$ cat src/rtl/vga_sync_gen.sv
`default_nettype none
// ============================================================================
// Module   : vga_sync_gen
// Purpose  : VGA timing generator. Advances a horizontal pixel counter and a
//            vertical line counter on each pixel-enable pulse and decodes
//            active-low hsync/vsync, display-enable and line/frame strobes.
//            Default timing is 640x480 @ 800x525 totals.
// Ports    : clk          - system clock, all logic on posedge
//            i_sclr       - synchronous active-high clear
//            i_en         - pixel enable (one pulse per pixel, may be held)
//            o_hcnt       - current pixel column, 0..H_TOTAL-1
//            o_vcnt       - current line, 0..V_TOTAL-1
//            o_hsync      - horizontal sync, active low
//            o_vsync      - vertical sync, active low
//            o_disp_en    - high inside the visible region
//            o_line_end   - strobe on the enabled cycle of a line's last pixel
//            o_frame_end  - strobe on the enabled cycle of a frame's last pixel
// Options  : VGA_SYNC_REGOUT_EN - when defined, o_hcnt, o_vcnt, o_hsync,
//            o_vsync and o_disp_en are registered and lag the counters by one
//            enabled pixel; the strobes stay undelayed.
// Revision : 1.0 - initial release
// ============================================================================
module vga_sync_gen #(
    parameter int H_ACTIVE = 640,
    parameter int H_FP     = 16,
    parameter int H_SYNC   = 96,
    parameter int H_BP     = 48,
    parameter int V_ACTIVE = 480,
    parameter int V_FP     = 10,
    parameter int V_SYNC   = 2,
    parameter int V_BP     = 33,
    parameter int HWIDTH   = 10,
    parameter int VWIDTH   = 10
) (
    input  logic              clk,
    input  logic              i_sclr,
    input  logic              i_en,
    output logic [HWIDTH-1:0] o_hcnt,
    output logic [VWIDTH-1:0] o_vcnt,
    output logic              o_hsync,
    output logic              o_vsync,
    output logic              o_disp_en,
    output logic              o_line_end,
    output logic              o_frame_end
);

    // Phase boundaries expressed as counter values at which each phase starts.
    localparam logic [HWIDTH-1:0] c_h_fp_start   = HWIDTH'(H_ACTIVE);
    localparam logic [HWIDTH-1:0] c_h_sync_start = HWIDTH'(H_ACTIVE + H_FP);
    localparam logic [HWIDTH-1:0] c_h_bp_start   = HWIDTH'(H_ACTIVE + H_FP + H_SYNC);
    localparam logic [HWIDTH-1:0] c_h_last       = HWIDTH'(H_ACTIVE + H_FP + H_SYNC + H_BP - 1);
    localparam logic [VWIDTH-1:0] c_v_fp_start   = VWIDTH'(V_ACTIVE);
    localparam logic [VWIDTH-1:0] c_v_sync_start = VWIDTH'(V_ACTIVE + V_FP);
    localparam logic [VWIDTH-1:0] c_v_bp_start   = VWIDTH'(V_ACTIVE + V_FP + V_SYNC);
    localparam logic [VWIDTH-1:0] c_v_last       = VWIDTH'(V_ACTIVE + V_FP + V_SYNC + V_BP - 1);

    typedef enum logic [1:0] {
        PH_ACT  = 2'd0,
        PH_FP   = 2'd1,
        PH_SYNC = 2'd2,
        PH_BP   = 2'd3
    } phase_t;

    logic [HWIDTH-1:0] r_hcnt;
    logic [VWIDTH-1:0] r_vcnt;
    phase_t            r_hph;
    phase_t            r_vph;

    logic              w_h_last;
    logic              w_v_last;
    logic [HWIDTH-1:0] w_hcnt_nxt;
    logic [VWIDTH-1:0] w_vcnt_nxt;

    assign w_h_last   = (r_hcnt == c_h_last);
    assign w_v_last   = (r_vcnt == c_v_last);
    assign w_hcnt_nxt = w_h_last ? '0 : r_hcnt + HWIDTH'(1);
    assign w_vcnt_nxt = w_v_last ? '0 : r_vcnt + VWIDTH'(1);

    // Counters and both phase FSMs. Phases move on the same enable that
    // brings the counter to a boundary, so phase and count stay aligned and
    // the decode below needs no extra comparators.
    always_ff @(posedge clk) begin
        if (i_sclr) begin
            r_hcnt <= '0;
            r_vcnt <= '0;
            r_hph  <= PH_ACT;
            r_vph  <= PH_ACT;
        end else if (i_en) begin
            r_hcnt <= w_hcnt_nxt;
            case (r_hph)
                PH_ACT:  if (w_hcnt_nxt == c_h_fp_start)   r_hph <= PH_FP;
                PH_FP:   if (w_hcnt_nxt == c_h_sync_start) r_hph <= PH_SYNC;
                PH_SYNC: if (w_hcnt_nxt == c_h_bp_start)   r_hph <= PH_BP;
                PH_BP:   if (w_hcnt_nxt == '0)             r_hph <= PH_ACT;
                default: r_hph <= PH_ACT;
            endcase
            // Vertical state only moves on the enable that wraps the line.
            if (w_h_last) begin
                r_vcnt <= w_vcnt_nxt;
                case (r_vph)
                    PH_ACT:  if (w_vcnt_nxt == c_v_fp_start)   r_vph <= PH_FP;
                    PH_FP:   if (w_vcnt_nxt == c_v_sync_start) r_vph <= PH_SYNC;
                    PH_SYNC: if (w_vcnt_nxt == c_v_bp_start)   r_vph <= PH_BP;
                    PH_BP:   if (w_vcnt_nxt == '0)             r_vph <= PH_ACT;
                    default: r_vph <= PH_ACT;
                endcase
            end
        end
    end

    logic w_hsync;
    logic w_vsync;
    logic w_disp_en;

    assign w_hsync   = (r_hph != PH_SYNC);
    assign w_vsync   = (r_vph != PH_SYNC);
    assign w_disp_en = (r_hph == PH_ACT) && (r_vph == PH_ACT);

    // Strobes are gated by the enable so they are never wider than one clk,
    // even when the pixel enable is a sparse pulse.
    assign o_line_end  = i_en && w_h_last;
    assign o_frame_end = o_line_end && w_v_last;

`ifdef VGA_SYNC_REGOUT_EN
    logic [HWIDTH-1:0] r_hcnt_q;
    logic [VWIDTH-1:0] r_vcnt_q;
    logic              r_hsync_q;
    logic              r_vsync_q;
    logic              r_disp_en_q;

    // One enabled pixel of delay to line up with a single-stage pixel pipe.
    always_ff @(posedge clk) begin
        if (i_sclr) begin
            r_hcnt_q    <= '0;
            r_vcnt_q    <= '0;
            r_hsync_q   <= 1'b1;
            r_vsync_q   <= 1'b1;
            r_disp_en_q <= 1'b0;
        end else if (i_en) begin
            r_hcnt_q    <= r_hcnt;
            r_vcnt_q    <= r_vcnt;
            r_hsync_q   <= w_hsync;
            r_vsync_q   <= w_vsync;
            r_disp_en_q <= w_disp_en;
        end
    end

    assign o_hcnt    = r_hcnt_q;
    assign o_vcnt    = r_vcnt_q;
    assign o_hsync   = r_hsync_q;
    assign o_vsync   = r_vsync_q;
    assign o_disp_en = r_disp_en_q;
`else
    assign o_hcnt    = r_hcnt;
    assign o_vcnt    = r_vcnt;
    assign o_hsync   = w_hsync;
    assign o_vsync   = w_vsync;
    assign o_disp_en = w_disp_en;
`endif

endmodule
`default_nettype wire

$ cat config.mk
export PLATFORM = asap7
export DESIGN_NAME = vga_sync_gen
export DESIGN_NICKNAME = d
export VERILOG_FILES = /design/src/rtl/vga_sync_gen.sv
export SDC_FILE = /design/constraint.sdc
export NUM_CORES = 1
export LEC_CHECK = 0
export ABC_AREA = 1
export ABC_CLOCK_PERIOD_IN_PS = 410
export BUFFER_PORTS_ARGS = -buffer_cell BUFx2_ASAP7_75t_R
export CAP_MARGIN = 15
export CORE_ASPECT_RATIO = 0.9
export CORE_MARGIN = 1
export CORE_UTILIZATION = 53
export CORNER = WC
export CTS_CLUSTER_SIZE = 40
export DETAILED_ROUTE_END_ITERATION = 10
export GPL_TIMING_DRIVEN = 0
export MAX_ROUTING_LAYER = M5
export PLACE_DENSITY = 0.83
export SLEW_MARGIN = 0
export SYNTH_ARGS = -nofsm -noshare
export SYNTH_HDL_FRONTEND = slang
export SYNTH_SLANG_ARGS = --single-unit
$ cat constraint.sdc
# times in ps, capacitances in fF
create_clock -name clk -period 410 [get_ports clk]
set_input_delay 41 -clock clk [delete_from_list [all_inputs] [get_ports clk]]
set_output_delay 41 -clock clk [all_outputs]
set_load 3 [all_outputs]
$ cat asap7_excerpts/config.mk
# From asap7/config.mk (excerpt)
# A value set with ?= is a default, which the design's own settings replace.
export DONT_USE_CELLS          = *x1p*_ASAP7* *xp*_ASAP7*
export DONT_USE_CELLS          += SDF* ICG*
export MIN_ROUTING_LAYER       ?= M2
export MIN_CLK_ROUTING_LAYER   ?= M4
export MAX_ROUTING_LAYER       ?= M7
$ cat asap7_excerpts/tech.lef
# From asap7/lef/asap7_tech_1x_201209.lef (excerpt)
LAYER M1
  TYPE ROUTING ;
  DIRECTION VERTICAL ;
  PITCH 0.036 ;
  WIDTH 0.018 ;
END M1
LAYER M2
  TYPE ROUTING ;
  DIRECTION HORIZONTAL ;
  WIDTH 0.018 ;
  PITCH 0.045 0.036 ;
END M2
LAYER M3
  TYPE ROUTING ;
  DIRECTION VERTICAL ;
  PITCH 0.036 ;
  WIDTH 0.018 ;
END M3
LAYER M4
  TYPE ROUTING ;
  DIRECTION HORIZONTAL ;
  PITCH 0.048 ;
  WIDTH 0.024 ;
END M4
LAYER M5
  TYPE ROUTING ;
  DIRECTION VERTICAL ;
  PITCH 0.048 ;
  WIDTH 0.024 ;
END M5
LAYER M6
  TYPE ROUTING ;
  DIRECTION HORIZONTAL ;
  PITCH 0.064 ;
  WIDTH 0.032 ;
END M6
LAYER M7
  TYPE ROUTING ;
  DIRECTION VERTICAL ;
  PITCH 0.064 ;
  WIDTH 0.032 ;
  TYPE ROUTING ;
  DIRECTION VERTICAL ;
END M7
# From asap7/lef/asap7sc7p5t_28_R_1x_220121a.lef (excerpt)
SITE asap7sc7p5t
  CLASS CORE ;
  SIZE 0.054 BY 0.270 ;
END asap7sc7p5t
$ cat asap7_excerpts/setRC.tcl
# From asap7/setRC.tcl (excerpt)
# kohm/um and fF/um, for estimates until the routed wires are extracted.
set_layer_rc -layer M2 -resistance 4.62311E-02 -capacitance 1.84542E-01
set_layer_rc -layer M3 -resistance 3.63251E-02 -capacitance 1.53955E-01
set_layer_rc -layer M4 -resistance 2.03083E-02 -capacitance 1.89434E-01
set_layer_rc -layer M5 -resistance 1.93005E-02 -capacitance 1.71593E-01
set_layer_rc -layer M6 -resistance 1.18619E-02 -capacitance 1.76146E-01
set_layer_rc -layer M7 -resistance 1.25311E-02 -capacitance 1.47030E-01
set_wire_rc -signal -resistance 3.23151E-02 -capacitance 1.73323E-01
set_wire_rc -clock -resistance 5.13971E-02 -capacitance 1.44549E-01
$ cat asap7_excerpts/cells.lib
/* Parts of the Liberty data used for synthesis and timing (excerpt, values as in the source).
   Cells: for some kinds of gate, the type with the most total area after synthesis of run 1. Some
   cells of the worst setup path after layout of run 1 are included. Delay tables are given for some
   arcs of that path. The other tables are samples, cut to their first index points. Units and
   nominal conditions, the same in each file, are given once. Everything else is left out. */
/* asap7/lib/NLDM/asap7sc7p5t_AO_RVT_SS_nldm_211120.lib.gz */
library (asap7sc7p5t_AO_RVT_SS_nldm_211120) {
  delay_model : table_lookup;
  capacitive_load_unit (1,ff);
  leakage_power_unit : "1pW";
  time_unit : "1ps";
  voltage_unit : "1V";
  nom_temperature : 100;
  nom_voltage : 0.63;
  operating_conditions (PVT_0P63V_100C) {
    process : 1;
    temperature : 100;
    voltage : 0.63;
  }
  cell (AOI21x1_ASAP7_75t_R) {
    area : 0.11664;
    leakage_power () {
      value : 1808.77;
    }
    pin (Y) {
      direction : output;
      function : "(!A1 * !B) + (!A2 * !B)";
    }
    pin (A1) {
      direction : input;
      capacitance : 1.02945;
      rise_capacitance : 1.02081;
      fall_capacitance : 1.02945;
    }
    pin (A2) {
      direction : input;
      capacitance : 0.885352;
      rise_capacitance : 0.885352;
      fall_capacitance : 0.883103;
    }
    pin (B) {
      direction : input;
      capacitance : 1.06635;
      rise_capacitance : 1.06635;
      fall_capacitance : 1.06424;
    }
  }
}
/* asap7/lib/NLDM/asap7sc7p5t_OA_RVT_SS_nldm_211120.lib.gz */
library (asap7sc7p5t_OA_RVT_SS_nldm_211120) {
  power_lut_template (power_template_7x7_x1) {
    variable_1 : input_transition_time;
    variable_2 : total_output_net_capacitance;
  }
  cell (OAI21x1_ASAP7_75t_R) {
    area : 0.11664;
    leakage_power () {
      value : 1909.21;
    }
    pin (Y) {
      direction : output;
      function : "(!A1 * !A2) + (!B)";
      internal_power () {
        related_pin : "B";
        when : "(!A1 * A2)";
        rise_power (power_template_7x7_x1) {
          index_1 ("5, 10");
          index_2 ("0.72, 1.44, 2.88");
          values ( \
            "0.260313, 0.26357, 0.266428", \
            "0.255686, 0.258936, 0.263544" \
          );
        }
      }
    }
    pin (A1) {
      direction : input;
      capacitance : 1.02824;
      rise_capacitance : 1.02824;
      fall_capacitance : 1.01848;
    }
    pin (A2) {
      direction : input;
      capacitance : 0.874367;
      rise_capacitance : 0.874367;
      fall_capacitance : 0.872499;
    }
    pin (B) {
      direction : input;
      capacitance : 1.16756;
      rise_capacitance : 1.16664;
      fall_capacitance : 1.16756;
    }
  }
}
/* asap7/lib/NLDM/asap7sc7p5t_SEQ_RVT_SS_nldm_220123.lib */
library (asap7sc7p5t_SEQ_RVT_SS_nldm_220123) {
  lu_table_template (delay_template_7x7) {
    variable_1 : input_net_transition;
    variable_2 : total_output_net_capacitance;
  }
  power_lut_template (passive_power_template_7x1) {
    variable_1 : input_transition_time;
  }
  cell (DFFHQNx1_ASAP7_75t_R) {
    area : 0.2916;
    leakage_power () {
      value : 3148.24;
    }
    pin (QN) {
      direction : output;
      function : "IQN";
      timing () {
        related_pin : "CLK";
        timing_sense : non_unate;
        timing_type : rising_edge;
        cell_fall (delay_template_7x7) {
          index_1 ("5, 10, 20, 40, 80, 160, 320");
          index_2 ("0.72, 1.44, 2.88, 5.76, 11.52, 23.04, 46.08");
          values ( \
            "68.9433, 77.2515, 90.3294, 109.369, 140.568, 197.644, 309.42", \
            "70.7562, 79.0601, 92.1511, 111.196, 142.39, 199.458, 311.233", \
            "74.375, 82.6789, 95.7604, 114.813, 145.952, 203.077, 314.854", \
            "81.2066, 89.5065, 102.591, 121.647, 152.842, 209.916, 321.694", \
            "91.8459, 100.137, 113.216, 132.27, 163.476, 220.554, 332.333", \
            "106.723, 115.02, 128.135, 147.19, 178.431, 235.508, 347.295", \
            "127.73, 135.986, 149.019, 168.13, 199.333, 256.593, 368.331" \
          );
        }
      }
    }
    pin (CLK) {
      direction : input;
      capacitance : 0.446638;
      rise_capacitance : 0.446567;
      fall_capacitance : 0.446638;
      internal_power () {
        when : "(!D * !QN)";
        fall_power (passive_power_template_7x1) {
          index_1 ("5, 10, 20");
          values ( \
            "0.451302, 0.449199, 0.445102" \
          );
        }
      }
    }
    pin (D) {
      direction : input;
      capacitance : 0.524726;
      rise_capacitance : 0.524726;
      fall_capacitance : 0.518657;
    }
    ff (IQN,IQNN) {
      clocked_on : "CLK";
      next_state : "!D";
    }
  }
}
/* asap7/lib/NLDM/asap7sc7p5t_SIMPLE_RVT_SS_nldm_211120.lib.gz */
library (asap7sc7p5t_SIMPLE_RVT_SS_nldm_211120) {
  lu_table_template (delay_template_7x7_x1) {
    variable_1 : input_net_transition;
    variable_2 : total_output_net_capacitance;
  }
  cell (NAND3x2_ASAP7_75t_R) {
    area : 0.2916;
    pin (Y) {
      direction : output;
      function : "(!A) + (!B) + (!C)";
      timing () {
        related_pin : "C";
        timing_sense : negative_unate;
        timing_type : combinational;
        cell_rise (delay_template_7x7_x1) {
          index_1 ("5, 10, 20, 40, 80, 160, 320");
          index_2 ("1.44, 2.88, 5.76, 11.52, 23.04, 46.08, 92.16");
          values ( \
            "20.8514, 25.7848, 35.387, 54.2252, 91.5226, 165.827, 314.117", \
            "22.4727, 27.4558, 37.0825, 55.865, 93.1385, 167.428, 315.742", \
            "25.965, 31.021, 40.5525, 59.4762, 96.7242, 170.936, 319.175", \
            "33.4633, 38.3905, 48.002, 66.903, 103.772, 178.479, 326.57", \
            "45.6562, 52.0492, 63.0631, 82.1562, 119.191, 193.325, 341.579", \
            "62.8309, 71.5153, 86.6227, 111.003, 149.603, 223.726, 371.435", \
            "87.923, 99.6242, 119.575, 152.684, 204.896, 285.479, 432.774" \
          );
        }
      }
    }
    pin (A) {
      direction : input;
      capacitance : 2.46724;
      rise_capacitance : 2.46419;
      fall_capacitance : 2.46724;
    }
    pin (B) {
      direction : input;
      capacitance : 2.40927;
      rise_capacitance : 2.40927;
      fall_capacitance : 2.32231;
    }
    pin (C) {
      direction : input;
      capacitance : 2.20627;
      rise_capacitance : 2.20627;
      fall_capacitance : 2.10353;
    }
  }
  cell (NOR3x1_ASAP7_75t_R) {
    area : 0.16038;
    pin (Y) {
      direction : output;
      function : "(!A * !B * !C)";
      timing () {
        related_pin : "A";
        timing_sense : negative_unate;
        timing_type : combinational;
        cell_fall (delay_template_7x7_x1) {
          index_1 ("5, 10, 20, 40, 80, 160, 320");
          index_2 ("0.72, 1.44, 2.88, 5.76, 11.52, 23.04, 46.08");
          values ( \
            "11.8932, 15.681, 22.9268, 36.9451, 64.862, 120.565, 231.913", \
            "13.5544, 17.3533, 24.6636, 38.7408, 66.7137, 122.455, 233.82", \
            "17.1433, 20.8704, 28.2266, 42.3825, 70.5038, 126.186, 237.48", \
            "22.7347, 27.818, 35.7612, 49.8393, 77.8686, 133.591, 244.988", \
            "30.8002, 37.7588, 48.6215, 65.2838, 92.9879, 148.951, 259.926", \
            "42.8086, 52.0027, 67.1343, 89.6422, 124.139, 180.322, 291.006", \
            "61.0119, 73.5899, 94.0364, 125.207, 172.522, 242.159, 353.179" \
          );
        }
      }
    }
    pin (A) {
      direction : input;
      capacitance : 1.23665;
      rise_capacitance : 1.23665;
      fall_capacitance : 1.23195;
    }
    pin (B) {
      direction : input;
      capacitance : 1.19875;
      rise_capacitance : 1.16281;
      fall_capacitance : 1.19875;
    }
    pin (C) {
      direction : input;
      capacitance : 1.15363;
      rise_capacitance : 1.11065;
      fall_capacitance : 1.15363;
    }
  }
}
Word level (Yosys, flattened, before mapping)
Cells that the tools add are included.
{"block": "op_classes", "n_reduce_logical": 10, "n_eq_ne": 24, "mux": 12, "add_sub_neg": 2}
{"cell": "10-bit == test, second input constant", "n": 5}
{"cell": "10-bit by 9-bit == test with 1-bit output, second input constant", "n": 3}
{"cell": "10-bit by 1-bit adder with 10-bit output, second input constant", "n": 2}
{"cell": "10-bit logical NOT", "n": 2}
{"cell": "10-bit 2-to-1 mux", "n": 2}
{"cell": "2-bit inequality test, second input constant", "n": 10}
{"cell": "2-bit 2-to-1 mux", "n": 8}
{"cell": "2-bit one-hot mux with 4 select lines", "n": 2}
{"cell": "2-bit == test, second input constant", "n": 4}
{"cell": "6-bit AND reduction", "n": 1}
{"cell": "5-bit AND reduction", "n": 1}
{"cell": "2-bit by 1-bit == test with 1-bit output, second input constant", "n": 2}
{"cell": "2-bit logical NOT", "n": 2}
{"cell": "1-bit logical AND", "n": 3}
{"cell": "2-bit AND reduction", "n": 1}
{"block": "totals", "out_inout_bits": 25, "regBits": 24}

Depth between registers and ports, before layout
Gate-level depths: netlist of run 1.
{"block": "depth", "word_depth": 5, "ltp_mapped": 12, "mapped_depth_nobuf": 11}

Worst setup path before layout of run 1
Ideal clock, no wire load.
{"block": "synth_path", "path_type": "reg-to-reg", "start": "register r_hcnt[2], in the netlist o_hcnt[2]", "end": "register r_hph[1]", "t_arrival_ps": 397.5, "slack_ps": -16.8, "setup_ps": 29.3, "stages_incl_launch_ff": 10, "path_buffers": 0, "cell_sequence": "DFFHQNx1 NOR2x2 NAND2x2 NOR2x2 NAND2x2 AND2x4 AOI211x1 AOI21x1 NOR3x1 NOR2x2"}
{"block": "synth_between", "elab_chain_cells": 5}
{"item": "start: declaration", "line": "64", "rtl": "logic [HWIDTH-1:0] r_hcnt;"}
{"item": "start signal: assignment", "line": "89", "rtl": "r_hcnt <= w_hcnt_nxt;"}
{"item": "10-bit by 1-bit adder with 10-bit output or 10-bit == test (tied branches)", "line": "76, 74"}
{"item": "10-bit 2-to-1 mux *", "line": "76", "rtl": "assign w_hcnt_nxt = w_h_last ? '0 : r_hcnt + HWIDTH'(1);"}
{"item": "10-bit == test, or another cell as far along", "line": "93", "rtl": "PH_SYNC: if (w_hcnt_nxt == c_h_bp_start) r_hph <= PH_BP;"}
{"item": "2-bit inequality test (no source line)"}
{"item": "5-bit AND reduction (no source line) *"}
{"item": "end signal: assignment", "line": "93"}
{"item": "end signal: assignment", "line": "94", "rtl": "PH_BP: if (w_hcnt_nxt == '0) r_hph <= PH_ACT;"}
{"item": "end signal: assignment", "line": "95", "rtl": "default: r_hph <= PH_ACT;"}
{"item": "end: declaration", "line": "66", "rtl": "phase_t r_hph;"}
Every way passes the cells marked *; elsewhere a longest branch is shown, timed or not.
A chain may end at the register's enable or synchronous reset.

Worst setup path after layout of run 1
{"block": "layout_path", "start": "register r_vcnt[1], in the netlist o_vcnt[1]", "end": "register r_vph[0]"}
{"block": "layout_between", "elab_chain_cells": 5}
{"item": "start: declaration", "line": "65", "rtl": "logic [VWIDTH-1:0] r_vcnt;"}
{"item": "start signal: assignment", "line": "99", "rtl": "r_vcnt <= w_vcnt_nxt;"}
{"item": "10-bit by 1-bit adder with 10-bit output or 10-bit == test (tied branches)", "line": "77, 75"}
{"item": "10-bit 2-to-1 mux *", "line": "77", "rtl": "assign w_vcnt_nxt = w_v_last ? '0 : r_vcnt + VWIDTH'(1);"}
{"item": "10-bit by 9-bit == test with 1-bit output, or another cell as far along", "line": "103", "rtl": "PH_SYNC: if (w_vcnt_nxt == c_v_bp_start) r_vph <= PH_BP;"}
{"item": "2-bit inequality test (no source line)"}
{"item": "6-bit AND reduction (no source line) *"}
{"item": "end signal: assignment", "line": "103"}
{"item": "end signal: assignment", "line": "104", "rtl": "PH_BP: if (w_vcnt_nxt == '0) r_vph <= PH_ACT;"}
{"item": "end signal: assignment", "line": "105", "rtl": "default: r_vph <= PH_ACT;"}
{"item": "end: declaration", "line": "67", "rtl": "phase_t r_vph;"}
Marks and branches as above.

Use of the excerpt's cells after synthesis of run 1
{"cell_type": "DFFHQNx1", "n": 24, "total_area_um2": 6.998}
{"cell_type": "OAI21x1", "n": 17, "total_area_um2": 1.983}
{"cell_type": "AOI21x1", "n": 16, "total_area_um2": 1.866}
{"cell_type": "NOR3x1", "n": 5, "total_area_um2": 0.802}
{"cell_type": "NAND3x2", "n": 1, "total_area_um2": 0.292}
{"cell_type": "types not in the excerpt (25)", "n": 187, "total_area_um2": 17.671}
{"cell_type": "total", "n": 250, "total_area_um2": 29.612}

Cell delays on the worst setup path of the routed design of run 1
Loads are pin plus wire capacitance. Wire resistance can move a delay away from a plain table lookup.
{"block": "layout_path_start", "path_type": "reg-to-reg", "launch_clk_at_ps": 78.2}
{"cell_type": "DFFHQNx1", "pins": "CLK->QN", "edges": "rise->fall", "input_wire_delay_ps": 0.0, "input_slew_ps": 73.0, "load_cap_fF": 3.74, "arc_delay_ps": 116.8, "out_arrival_ps": 195.0}
{"cell_type": "NOR2x2", "pins": "B->Y", "edges": "fall->rise", "input_wire_delay_ps": 0.6, "input_slew_ps": 64.9, "load_cap_fF": 2.75, "arc_delay_ps": 30.8, "out_arrival_ps": 226.4}
{"cell_type": "NAND2x2", "pins": "B->Y", "edges": "rise->fall", "input_wire_delay_ps": 0.2, "input_slew_ps": 39.6, "load_cap_fF": 3.69, "arc_delay_ps": 24.8, "out_arrival_ps": 251.3}
{"cell_type": "BUFx6f", "pins": "A->Y", "edges": "fall->fall", "input_wire_delay_ps": 0.3, "input_slew_ps": 28.9, "load_cap_fF": 2.67, "arc_delay_ps": 31.5, "out_arrival_ps": 283.1}
{"cell_type": "XOR2x2", "pins": "A->Y", "edges": "fall->rise", "input_wire_delay_ps": 0.4, "input_slew_ps": 12.2, "load_cap_fF": 3.30, "arc_delay_ps": 57.2, "out_arrival_ps": 340.8}
{"cell_type": "NOR2x1", "pins": "B->Y", "edges": "rise->fall", "input_wire_delay_ps": 0.4, "input_slew_ps": 34.7, "load_cap_fF": 1.45, "arc_delay_ps": 24.1, "out_arrival_ps": 365.3}
{"cell_type": "NAND2x1", "pins": "B->Y", "edges": "fall->rise", "input_wire_delay_ps": 0.2, "input_slew_ps": 23.7, "load_cap_fF": 1.53, "arc_delay_ps": 24.1, "out_arrival_ps": 389.6}
{"cell_type": "OAI21x1", "pins": "A1->Y", "edges": "rise->fall", "input_wire_delay_ps": 0.2, "input_slew_ps": 34.0, "load_cap_fF": 2.78, "arc_delay_ps": 27.2, "out_arrival_ps": 417.1}
{"cell_type": "NAND3x2", "pins": "C->Y", "edges": "fall->rise", "input_wire_delay_ps": 0.5, "input_slew_ps": 43.3, "load_cap_fF": 3.64, "arc_delay_ps": 42.0, "out_arrival_ps": 459.6}
{"cell_type": "NOR3x1", "pins": "A->Y", "edges": "rise->fall", "input_wire_delay_ps": 0.3, "input_slew_ps": 48.8, "load_cap_fF": 2.01, "arc_delay_ps": 33.3, "out_arrival_ps": 493.2}
{"cell_type": "NOR2x2", "pins": "B->Y", "edges": "fall->rise", "input_wire_delay_ps": 0.2, "input_slew_ps": 45.1, "load_cap_fF": 0.58, "arc_delay_ps": 17.4, "out_arrival_ps": 510.8}
{"block": "layout_capture", "t_arrival_ps": 510.9, "t_required_ps": 475.6, "slack_ps": -35.3}

==> metrics, run 1 <==
Synth Warn # 1; CTS clk-pin slew, worst paths 73 ps; worst vdd ir 0.000868 V; Critical Path End Type flop; leading area contributor after synthesis DFFHQNx1; fmax 2250 MHz; vias in the first global route around 2100; maximum clock path buffer count 2; TritonCTS buffer count 3; die area ~90 um2; first-pass GRT wire length 939 um; setup TNS -179 ps; Core Area 52.9 um2; Post-Synthesis Cells 250; I/O Buffers 27; DR iter-0 viols 29; unique cell type count in the Yosys netlist 30; residual DRC count 0; Setup Crit Path Kind flop to flop; H-tree levels 1; Clk pwr share 24.4%; Die H 9.09 um; fin crit period 445 ps; ratio of cells with drive above 1 in the final layout 48.0%; Fin Clk Skew approximately 9.3 ps; slew of the pin with the lowest slew margin 143 ps; Psw ~0.031 mW; RSZ-0062 raised after global routing yes; register area 7.00 um2; I/O pins 28; Overflow after GRT 0; hpwl dp 402 um; Slew headroom 55.3%; setup ws final -35.3 ps; Multi-input gate area 20.0 um2; Int Power 0.0716 mW; failing checks negative setup slack; Slew Viols, Final 0; antenna viol nets, final 0; Total Routed Length 684 um; Initial Utilization 56.0%; Pleak 580 nW; post-DR vias/cell 6.59; Sw Share 30.3%; syn_nets 253; top-area cell type share of the netlist area 23.6%; crit-path max FO 3; Total Nets Final 327; Filler cells between 200 and 250; gpl congestion 0.569; Area contributors post-synth DFFHQNx1 24%, OAI21x1 6.7%, AOI21x1 6.3%; status finished, violations left; Critical Path AT roughly 510 ps; Rows 25; pwr/cell area 2710 nW/um2; Seq pwr share 54.9%; crit path launch type flop; total number of vias 2457; CTS sink count 24; max cap viols 0; CTS tree built; First-pass DRT Iterations 3; Root Buffer Master BUFx2; largest net degree at the start of global routing 15; Skew-Pair Late Insertion Delay 79 ps; combinational power share 20.7%; mapped cell area 29.6 um2; Avg Cell Area, Syn ~0.12 um2; endpoints failing setup 7; n_diodes 0; Final Total Pwr 0.104 mW; Area Overhead vs Synth 28.9%; Hold Fails Final Rpt 0; FF-to-FF setup slack -35 ps; Hold Path Class primary input to flop; Final Cycle Share 109%; Critical Path RT 476 ps; Seq cells post-synth 24; WL/cell 1.83 um; register area share after synthesis 23.6%; gr usage total 10.7%; chip width 9.88 um
[cell usage after synthesis]
master	number
OA211x2	7
NAND2x1	21
AND2x4	1
BUFx4f	1
NOR2x2	10
DFFHQNx1	24
AND4x1	2
XOR2x2	5
OAI21x1	17
NOR3x1	5
INVx1	33
AND2x2	9
NAND3x1	9
AOI211x1	1
AO32x1	1
OR3x1	2
INVx3	1
NOR2x1	20
BUFx2	10
BUFx6f	3
AOI21x1	16
NAND2x2	7
INVx4	1
AND3x1	8
NOR3x2	1
XOR2x1	2
NAND3x2	1
OA21x2	10
INVx2	8
AO21x1	14
[worst max-delay path: stages (launching register included)]
cell      delay, ps
DFFHQNx1        117
NOR2x2           31
NAND2x2          25
BUFx6f           32
XOR2x2           57
NOR2x1           24
NAND2x1          24
OAI21x1          27
NAND3x2          42
NOR3x1           33
NOR2x2           17
[flip-flops by register name, indices dropped and copies added, names as in the netlist]
signal / flops
o_hcnt: 10
o_vcnt: 10
r_hph: 2
r_vph: 2
[path summary, 6_finish.rpt]
path             start        to  cells after the start
max reg2reg  o_vcnt[1]  r_vph[0]                     10
min             i_sclr  r_vph[1]                      3
min reg2reg   r_vph[0]  r_vph[0]                      2
max          o_vcnt[1]  r_vph[0]                     10
[metal layers]
metal,wire length (um),up-vias,track usage [%]
M6,0,0,-
M1,-,936,-
M7,0,-,-
M3,334,182,16.7
M4,72,26,1.62
M2,255,1313,18.9
M5,22,0,2.61
[power by group through the flow]
| stage | Sequential [mW] | Combinational [mW] | Clock [mW] |
|---|---|---|---|
| 4_1_cts | 0.0568 | 0.0192 | 0.0258 |
| 5_1_grt | 0.0569 | 0.0221 | 0.0269 |
| 3_3_place_gp | 0.0594 | 0.0166 | 0 |
| 3_5_place_dp | 0.0594 | 0.0166 | 0 |
| 2_1_floorplan | 0.0593 | 0.0134 | 0 |
| 6_report | 0.0568 | 0.0215 | 0.0252 |
[stage by stage]
stage,instance area (um2),util (%),setup slack (ps),std cells,hold WS (ps)
final,38.2,72.2,-35.3,373,6.95
after floorplan,29.7,-,-15.0,250,32.3
after global routing,38.2,72.2,-48.3,373,5.84
after global placement,33.1,62.6,-39.0,327,80.5
after detailed placement,33.1,62.6,-43.8,327,80.5
after CTS,36.4,68.9,-29.7,361,6.17
[final cells by class]
class / instances / area share [%]
clock buffers: 3 / 0.573
multi-input cells: 169 / 52.4
flip-flops and latches: 24 / 18.3
well taps: 50 / 3.82
clock inverters: 1 / 0.191
plain buffers: 9 / 2.67
repair buffers: 74 / 16.4
inverters: 43 / 5.54
[kinds of logic after synthesis]
group	count (synthesis)	synth area share, %
flip-flops	24	23.6
XOR/XNOR	7	3.89
buffers and inverters	57	11.3
AND/OR/NAND/NOR	96	36.8
AO/OA/AOI/OAI	66	24.3
[cells in the final DEF (no fill, tap or decap), drive strengths merged, types with 8 or more instances in the layout]
cell	instances
OAI21	17
DFFHQN	24
AND2	10
AND3	8
NAND3	10
BUF	86
AO21	14
INV	44
NOR2	30
AOI21	16
NAND2	28
OA21	10
[timing repair]
| action | CTS | global route |
|---|---|---|
| gates resized for setup | 14 | 20 |
| setup buffers | 29 | 17 |
| pin swaps | 16 | 19 |
| hold endpoints to repair | 1 | 0 |
| endpoints found under the setup margin | 9 | 15 |
| hold buffers | 1 | 0 |
No activity file was read; power rests on OpenSTA's default activity.
==> run 2: changes to the inputs <==
--- a/config.mk
+++ b/config.mk
@@ -18,6 +18,7 @@
 export GPL_TIMING_DRIVEN = 0
 export MAX_ROUTING_LAYER = M5
 export PLACE_DENSITY = 0.83
+export SETUP_SLACK_MARGIN = 15.0
 export SLEW_MARGIN = 0
 export SYNTH_ARGS = -nofsm -noshare
 export SYNTH_HDL_FRONTEND = slang
==> run 2 against run 1 <==
  * The flow still finishes with violations (negative setup slack)
  * Total power fell by 0.26%
  * First-iteration DRC count is 28% higher
  * Maximum frequency is 1.7% higher
  * Core utilization is 1.8 points lower
  * Flip-flop and latch count unchanged
  * Non-clock buffer count is 10 lower
  * Highest routed layer unchanged
==> metrics, run 2 (synthesis gave the netlist of run 1 again) <==
chip width 9.88 um (unchanged); WL/cell 1.62 um (-12%); commonest non-fill, non-tap cell in the layout BUFx2; failing checks negative setup slack; Worst path slowest cell DFFHQNx1; maximum clock path buffer count 2 (unchanged); ratio of cells with drive above 1 in the final layout 47.6% (-0.38 points); worst reg-to-reg path cell count 11 (+1); Die H 9.09 um (unchanged); Root Buffer Master BUFx2; RSZ-0062 raised after global routing yes; combinational power share 20.1% (-0.6 points); CTS clk-pin slew, worst paths 77 ps (+4 ps); CTS sink count 24 (unchanged); Core Area 52.9 um2 (unchanged); I/O pins 28 (unchanged); Final Cycle Share 107% (-1.8 points); CP delay by family, top simple AND/OR/NAND/NOR gates; Critical Path RT 369 ps (-107 ps); vias in the first global route 2128 (+1.0%); status finished, violations left; Initial Utilization 56.0% (unchanged); post-DR vias/cell 6.29 (-4.4%); fin crit period 438 ps (-7.51 ps); most frequent cells in the layout 56 x BUFx2, 30 x INVx1, 24 x DFFHQNx1; cells along the critical path NOR2x2, AND2x4, AND4x1, BUFx6f, AND2x4, BUFx6f; H-tree levels 1 (unchanged); endpoints failing setup 6 (-1); First-pass DRT Iterations 2 (-1); Hold Fails Final Rpt 0 (unchanged); final core occ 70.5% (-1.8 points); register area 7.00 um2 (unchanged); Slew Viols, Final 0 (unchanged); crit-path max cell delay 110 ps (-7 ps); CTS tree built; Hold Path Class primary input to flop; Rows 25 (unchanged); Critical Path AT 397 ps (-114 ps); Worst Hold Launch i_sclr; Worst Hold Depth 3 (unchanged); CP startpoint o_hcnt[0]; Slew headroom 58.3% (+2.9 points); CP bufs+invs 2 (+1); Setup Crit Path Kind flop to output pin; Multi-input gate area 20.1 um2 (+0.29%); Filler cells 261 (+10%); pre-CTS setup slack -47.8 ps (-3.96 ps); WL M3 290 um (-13%); gr usage total 10.8% (+0.11 points); FF-to-FF setup slack -23 ps (+12 ps); Total Routed Length 588 um (-14%); Overflow after GRT 0 (unchanged); largest net degree at the start of global routing 15 (unchanged); Sw Share 30.5% (+0.22 points); Area Overhead vs Synth 25.8%; DR iter-0 viols 37 (+28%); M4 wire len 38 um (-47%); fmax 2280 MHz (+1.7%); dpl cell area 33.2 um2 (+0.31%); total number of vias 2285 (-7.0%); Seq pwr share 55.0% (about the same); n_diodes 0 (unchanged); die area 89.8 um2 (unchanged); hpwl dp 409 um (+1.7%); Fin Clk Skew 11.1 ps (+1.85 ps); max cap viols 0 (unchanged); I/O Buffers 27 (unchanged); antenna viol nets, final 0 (unchanged); TritonCTS buffer count 3 (unchanged); slew of the pin with the lowest slew margin 134 ps (-9.40 ps); pwr/cell area 2770 nW/um2 (+2.2%); Worst path depth 6 (-4); Int Power 0.0712 mW (-0.54%); residual DRC count 0 (unchanged); Pleak 548 nW (-5.5%); post-route cell area 37.2 um2 (-2.4%); Skew-Pair Late Insertion Delay 79 ps (about the same); gpl congestion 0.571 (+0.23%); Clk pwr share 24.9% (+0.5 points); crit-path max FO 4 (+1); setup ws final -27.8 ps (+7.51 ps); first-pass GRT wire length 961 um (+2.3%); worst vdd ir 0.00157 V (+81%); crit path launch type flop; Hold EP r_vph[1]; Psw 0.0315 mW (+0.47%); Final Total Pwr 0.103 mW (-0.26%); M2 wire length 241 um (-5.5%); Reg-to-Reg End r_hph[1]; Critical Path End Type output pin; worst r2r src o_hcnt[0]; Total Nets Final 317 (-3.1%)
==> run 2: cell types whose count changed in the layout (fill, tap and decap cells not counted), sizes merged <==
cell | previous run | this run
BUF | 86 | 76
==> run 2: final cells by class <==
| cell class | count | area share, % |
|---|---|---|
| Multi-Input combinational cell | 169 | 53.9 |
| Sequential cell | 24 | 18.8 |
| Timing Repair Buffer | 64 | 14.1 |
| Inverter | 43 | 5.79 |
| Tap cell | 50 | 3.92 |
| Buffer | 9 | 2.74 |
| Clock buffer | 3 | 0.587 |
| Clock inverter | 1 | 0.196 |
==> run 2: layer usage <==
layer | global-route usage, % | share of wire [%] | vias up
M2 | 18.9 | 41 | 1241
M3 | 17.4 | 49 | 108
M5 | 2.22 | 3.1 | 0
M1 | - | - | 915
M6 | - | 0 | 0
M7 | - | 0 | -
M4 | 1.49 | 6.5 | 21
==> run 2: how the worst max path moves through the flow <==
stage	end	slack (ps)
after floorplan	r_vph[0]	-15
after global placement	r_hph[0]	-39
after detailed placement	r_hph[0]	-48
after CTS	o_frame_end	-22
after global routing	o_frame_end	-40
final	o_frame_end	-28
==> run 2: worst reg2reg max path, stage delays in order, from the launching register on <==
cell and delay [ps]:
DFFHQNx1 108, NOR2x2 34, NAND2x2 38, BUFx3 40, XOR2x2 43, OAI21x1 21
AOI21x1 20, NOR2x1 29, NAND2x2 22, OAI21x1 26, NAND2x1 24, NOR2x2 15
==> run 2: stage by stage <==
step           std cells  setup TNS, ps  hold slack, ps
2_1_floorplan        250          -48.8            32.3
3_3_place_gp         327           -151            80.6
3_5_place_dp         327           -178            80.9
4_1_cts              360          -86.9            7.37
5_1_grt              363           -217            7.84
6_report             363          -97.8            7.83
==> run 2: timing repair <==
action | in CTS | in global routing
endpoints found under the hold margin | 1 | 0
setup buffers | 29 | 7
hold buffers | 1 | 0
pin swaps | 21 | 12
endpoints found under the setup margin | 14 | 16
gates resized for setup | 24 | 8
==> run 2: power groups by stage <==
stage	Sequential (mW)	Clock [mW]	Combinational, mW
floorplan	0.0593	0	0.0136
global placement	0.0594	0	0.0167
detailed placement	0.0594	0	0.0168
CTS	0.0568	0.0257	0.0196
global route	0.0569	0.0270	0.0217
finish	0.0568	0.0257	0.0208
==> run 3: changes to the inputs <==
--- a/config.mk
+++ b/config.mk
@@ -17,7 +17,7 @@
 export DETAILED_ROUTE_END_ITERATION = 10
 export GPL_TIMING_DRIVEN = 0
 export MAX_ROUTING_LAYER = M5
-export PLACE_DENSITY = 0.83
+export PLACE_DENSITY = 0.75
 export SETUP_SLACK_MARGIN = 15.0
 export SLEW_MARGIN = 0
 export SYNTH_ARGS = -nofsm -noshare
==> run 3 against run 2 <==
  * The run still ends with negative setup slack unresolved
  * Die area unchanged
  * Critical path depth increased by 4
  * Cell count increased by 1.9%
  * Clock skew decreased by 3.5 ps
  * Sequential share of layout area decreased by 0.52 points
  * Clock power decreased by 9.7%
  * Cell area increased by 2.8%
  * Non-clock buffer count increased by 8
  * Clock-buffer cell count unchanged
  * Setup slack got worse by 6.5 ps
  * Critical path type is now flop to flop
==> metrics, run 3 (synthesis gave the netlist of run 1 again) <==
endpoints failing setup 6 (unchanged); Critical Path RT 471 ps (+102 ps); I/O Buffers 27 (unchanged); Hold Fails Final Rpt 0 (unchanged); Hold WS 7.08 ps (-0.753 ps); n_diodes 0 (unchanged); Rows 25 (unchanged); Clk pwr share 22.9% (-2.0 points); WL/cell 1.62 um (+0.28%); Skew-Pair Late Insertion Delay 76 ps (-3 ps); I/O pins 28 (unchanged); max cap viols 0 (unchanged); DR iter-0 viols 11 (-70%); residual DRC count 0 (unchanged); fmax 2250 MHz (-1.5%); Area Overhead vs Synth 29.3%; Filler cells 288 (+10%); gr usage total 10.7% (-0.14 points); chip width 9.88 um (unchanged); pwr/cell area 2650 nW/um2 (-4.6%); first-pass GRT wire length 944 um (-1.8%); commonest non-fill, non-tap cell in the layout BUFx2; Core Area 52.9 um2 (unchanged); setup ws final -34.3 ps (-6.55 ps); post-DR vias/cell 6.25 (-0.65%); RSZ-0062 raised after global routing yes; status finished, violations left; die area 89.8 um2 (unchanged); largest net degree at the start of global routing 13 (-2); vias in the first global route 2097 (-1.5%); Total Routed Length 601 um (+2.2%); Setup Crit Path Kind flop to flop; combinational power share 21.1% (+1.0 points); ratio of cells with drive above 1 in the final layout 47.8% (+0.21 points); Initial Utilization 56.0% (unchanged); Multi-input gate area 20.1 um2 (unchanged); Slew Viols, Final 0 (unchanged); Psw 0.0300 mW (-4.7%); setup TNS -137 ps (-39.5 ps); maximum clock path buffer count 2 (unchanged); First-pass DRT Iterations 4 (+2); Critical Path AT 505 ps (+108 ps); Int Power 0.0707 mW (-0.69%); Slew headroom 60.3% (+2.0 points); hpwl dp 407 um (-0.59%); Fin Clk Skew 7.58 ps (-3.54 ps); CTS sink count 24 (unchanged); Seq pwr share 56.0% (+1.0 points); Die H 9.09 um (unchanged); slew of the pin with the lowest slew margin 127 ps (-6.45 ps); antenna viol nets, final 0 (unchanged); Hold Path Class primary input to flop; Final Total Pwr 0.101 mW (-1.9%); Root Buffer Master BUFx2; H-tree levels 1 (unchanged); TritonCTS buffer count 3 (unchanged); failing checks negative setup slack; worst vdd ir 0.00117 V (-25%); crit-path max FO 4 (unchanged); Total Nets Final 325 (+2.5%); most frequent cells in the layout 56 x BUFx2, 33 x INVx1, 24 x DFFHQNx1; total number of vias 2314 (+1.3%); crit path launch type flop; Overflow after GRT 0 (unchanged); fin crit period 444 ps (+6.55 ps); Sw Share 29.7% (-0.89 points); CTS clk-pin slew, worst paths 68 ps (-9 ps); Final Cycle Share 108% (+1.6 points); register area 7.00 um2 (unchanged); Pleak 589 nW (+7.5%); Critical Path End Type flop; CTS tree built; gpl congestion 0.585 (+2.5%)
==> run 3: cell types whose count changed in the layout (fill, tap and decap cells not counted), sizes merged <==
| cell | before | now |
|---|---|---|
| BUF | 76 | 84 |
| INV | 44 | 43 |
==> run 3: path summary, 6_finish.rpt <==
kind / startpoint / end / slack (ps) / depth (start not counted)
setup / recovery: o_hcnt[3] / r_hph[0] / -34 / 10
hold / removal: i_sclr / r_vph[1] / 7 / 3
setup reg to reg: o_hcnt[3] / r_hph[0] / -34 / 10
hold reg to reg: o_vcnt[9] / o_vcnt[9] / 105 / 2
==> run 3: final cells by class <==
type	count	area share, %
plain buffers	8	2.48
clock buffers	3	0.571
inverters	43	5.60
multi-input cells	169	52.4
flip-flops and latches	24	18.3
well taps	50	3.81
repair buffers	73	16.8
==> run 3: power groups by stage <==
stage               clock network, mW  registers (mW)  logic, mW
finish                         0.0232          0.0568     0.0214
global route                   0.0250          0.0569     0.0223
CTS                            0.0237          0.0567     0.0201
detailed placement                  0          0.0594     0.0168
global placement                    0          0.0594     0.0168
floorplan                           0          0.0593     0.0136
==> run 3: critical path: stages (launching register included) <==
cell and delay (ps):
DFFHQNx1 103, NOR2x2 31, BUFx6f 34, NAND2x2 28, NOR2x2 30, NAND2x2 34
AND2x4 36, AOI211x1 16, AOI21x1 48, NOR3x1 49, NOR2x2 19
==> run 3: metal layers <==
layer	up-vias	track usage, %	wire length [um]
M7	-	-	0
M4	18	1.71	53
M2	1230	20.4	258
M6	0	-	0
M3	135	15.3	274
M1	931	-	-
M5	0	2.22	14
==> run 3: repair_timing <==
item / 4_1_cts / 5_1_grt
hold buffers: 1 / 0
pin swaps: 19 / 16
hold endpoints to repair: 1 / 0
setup endpoints to repair: 13 / 16
setup buffers: 34 / 11
resized for setup: 23 / 18
==> run 3: stage by stage <==
step                cells  setup slack [ps]  util [%]  cell area [um2]
floorplan             250             -15.0         -             29.8
global route          370             -50.1      72.4             38.3
finish                370             -34.3      72.4             38.3
detailed placement    327             -41.5      62.8             33.2
CTS                   364             -29.6      70.0             37.0
global placement      327             -39.7      62.8             33.2
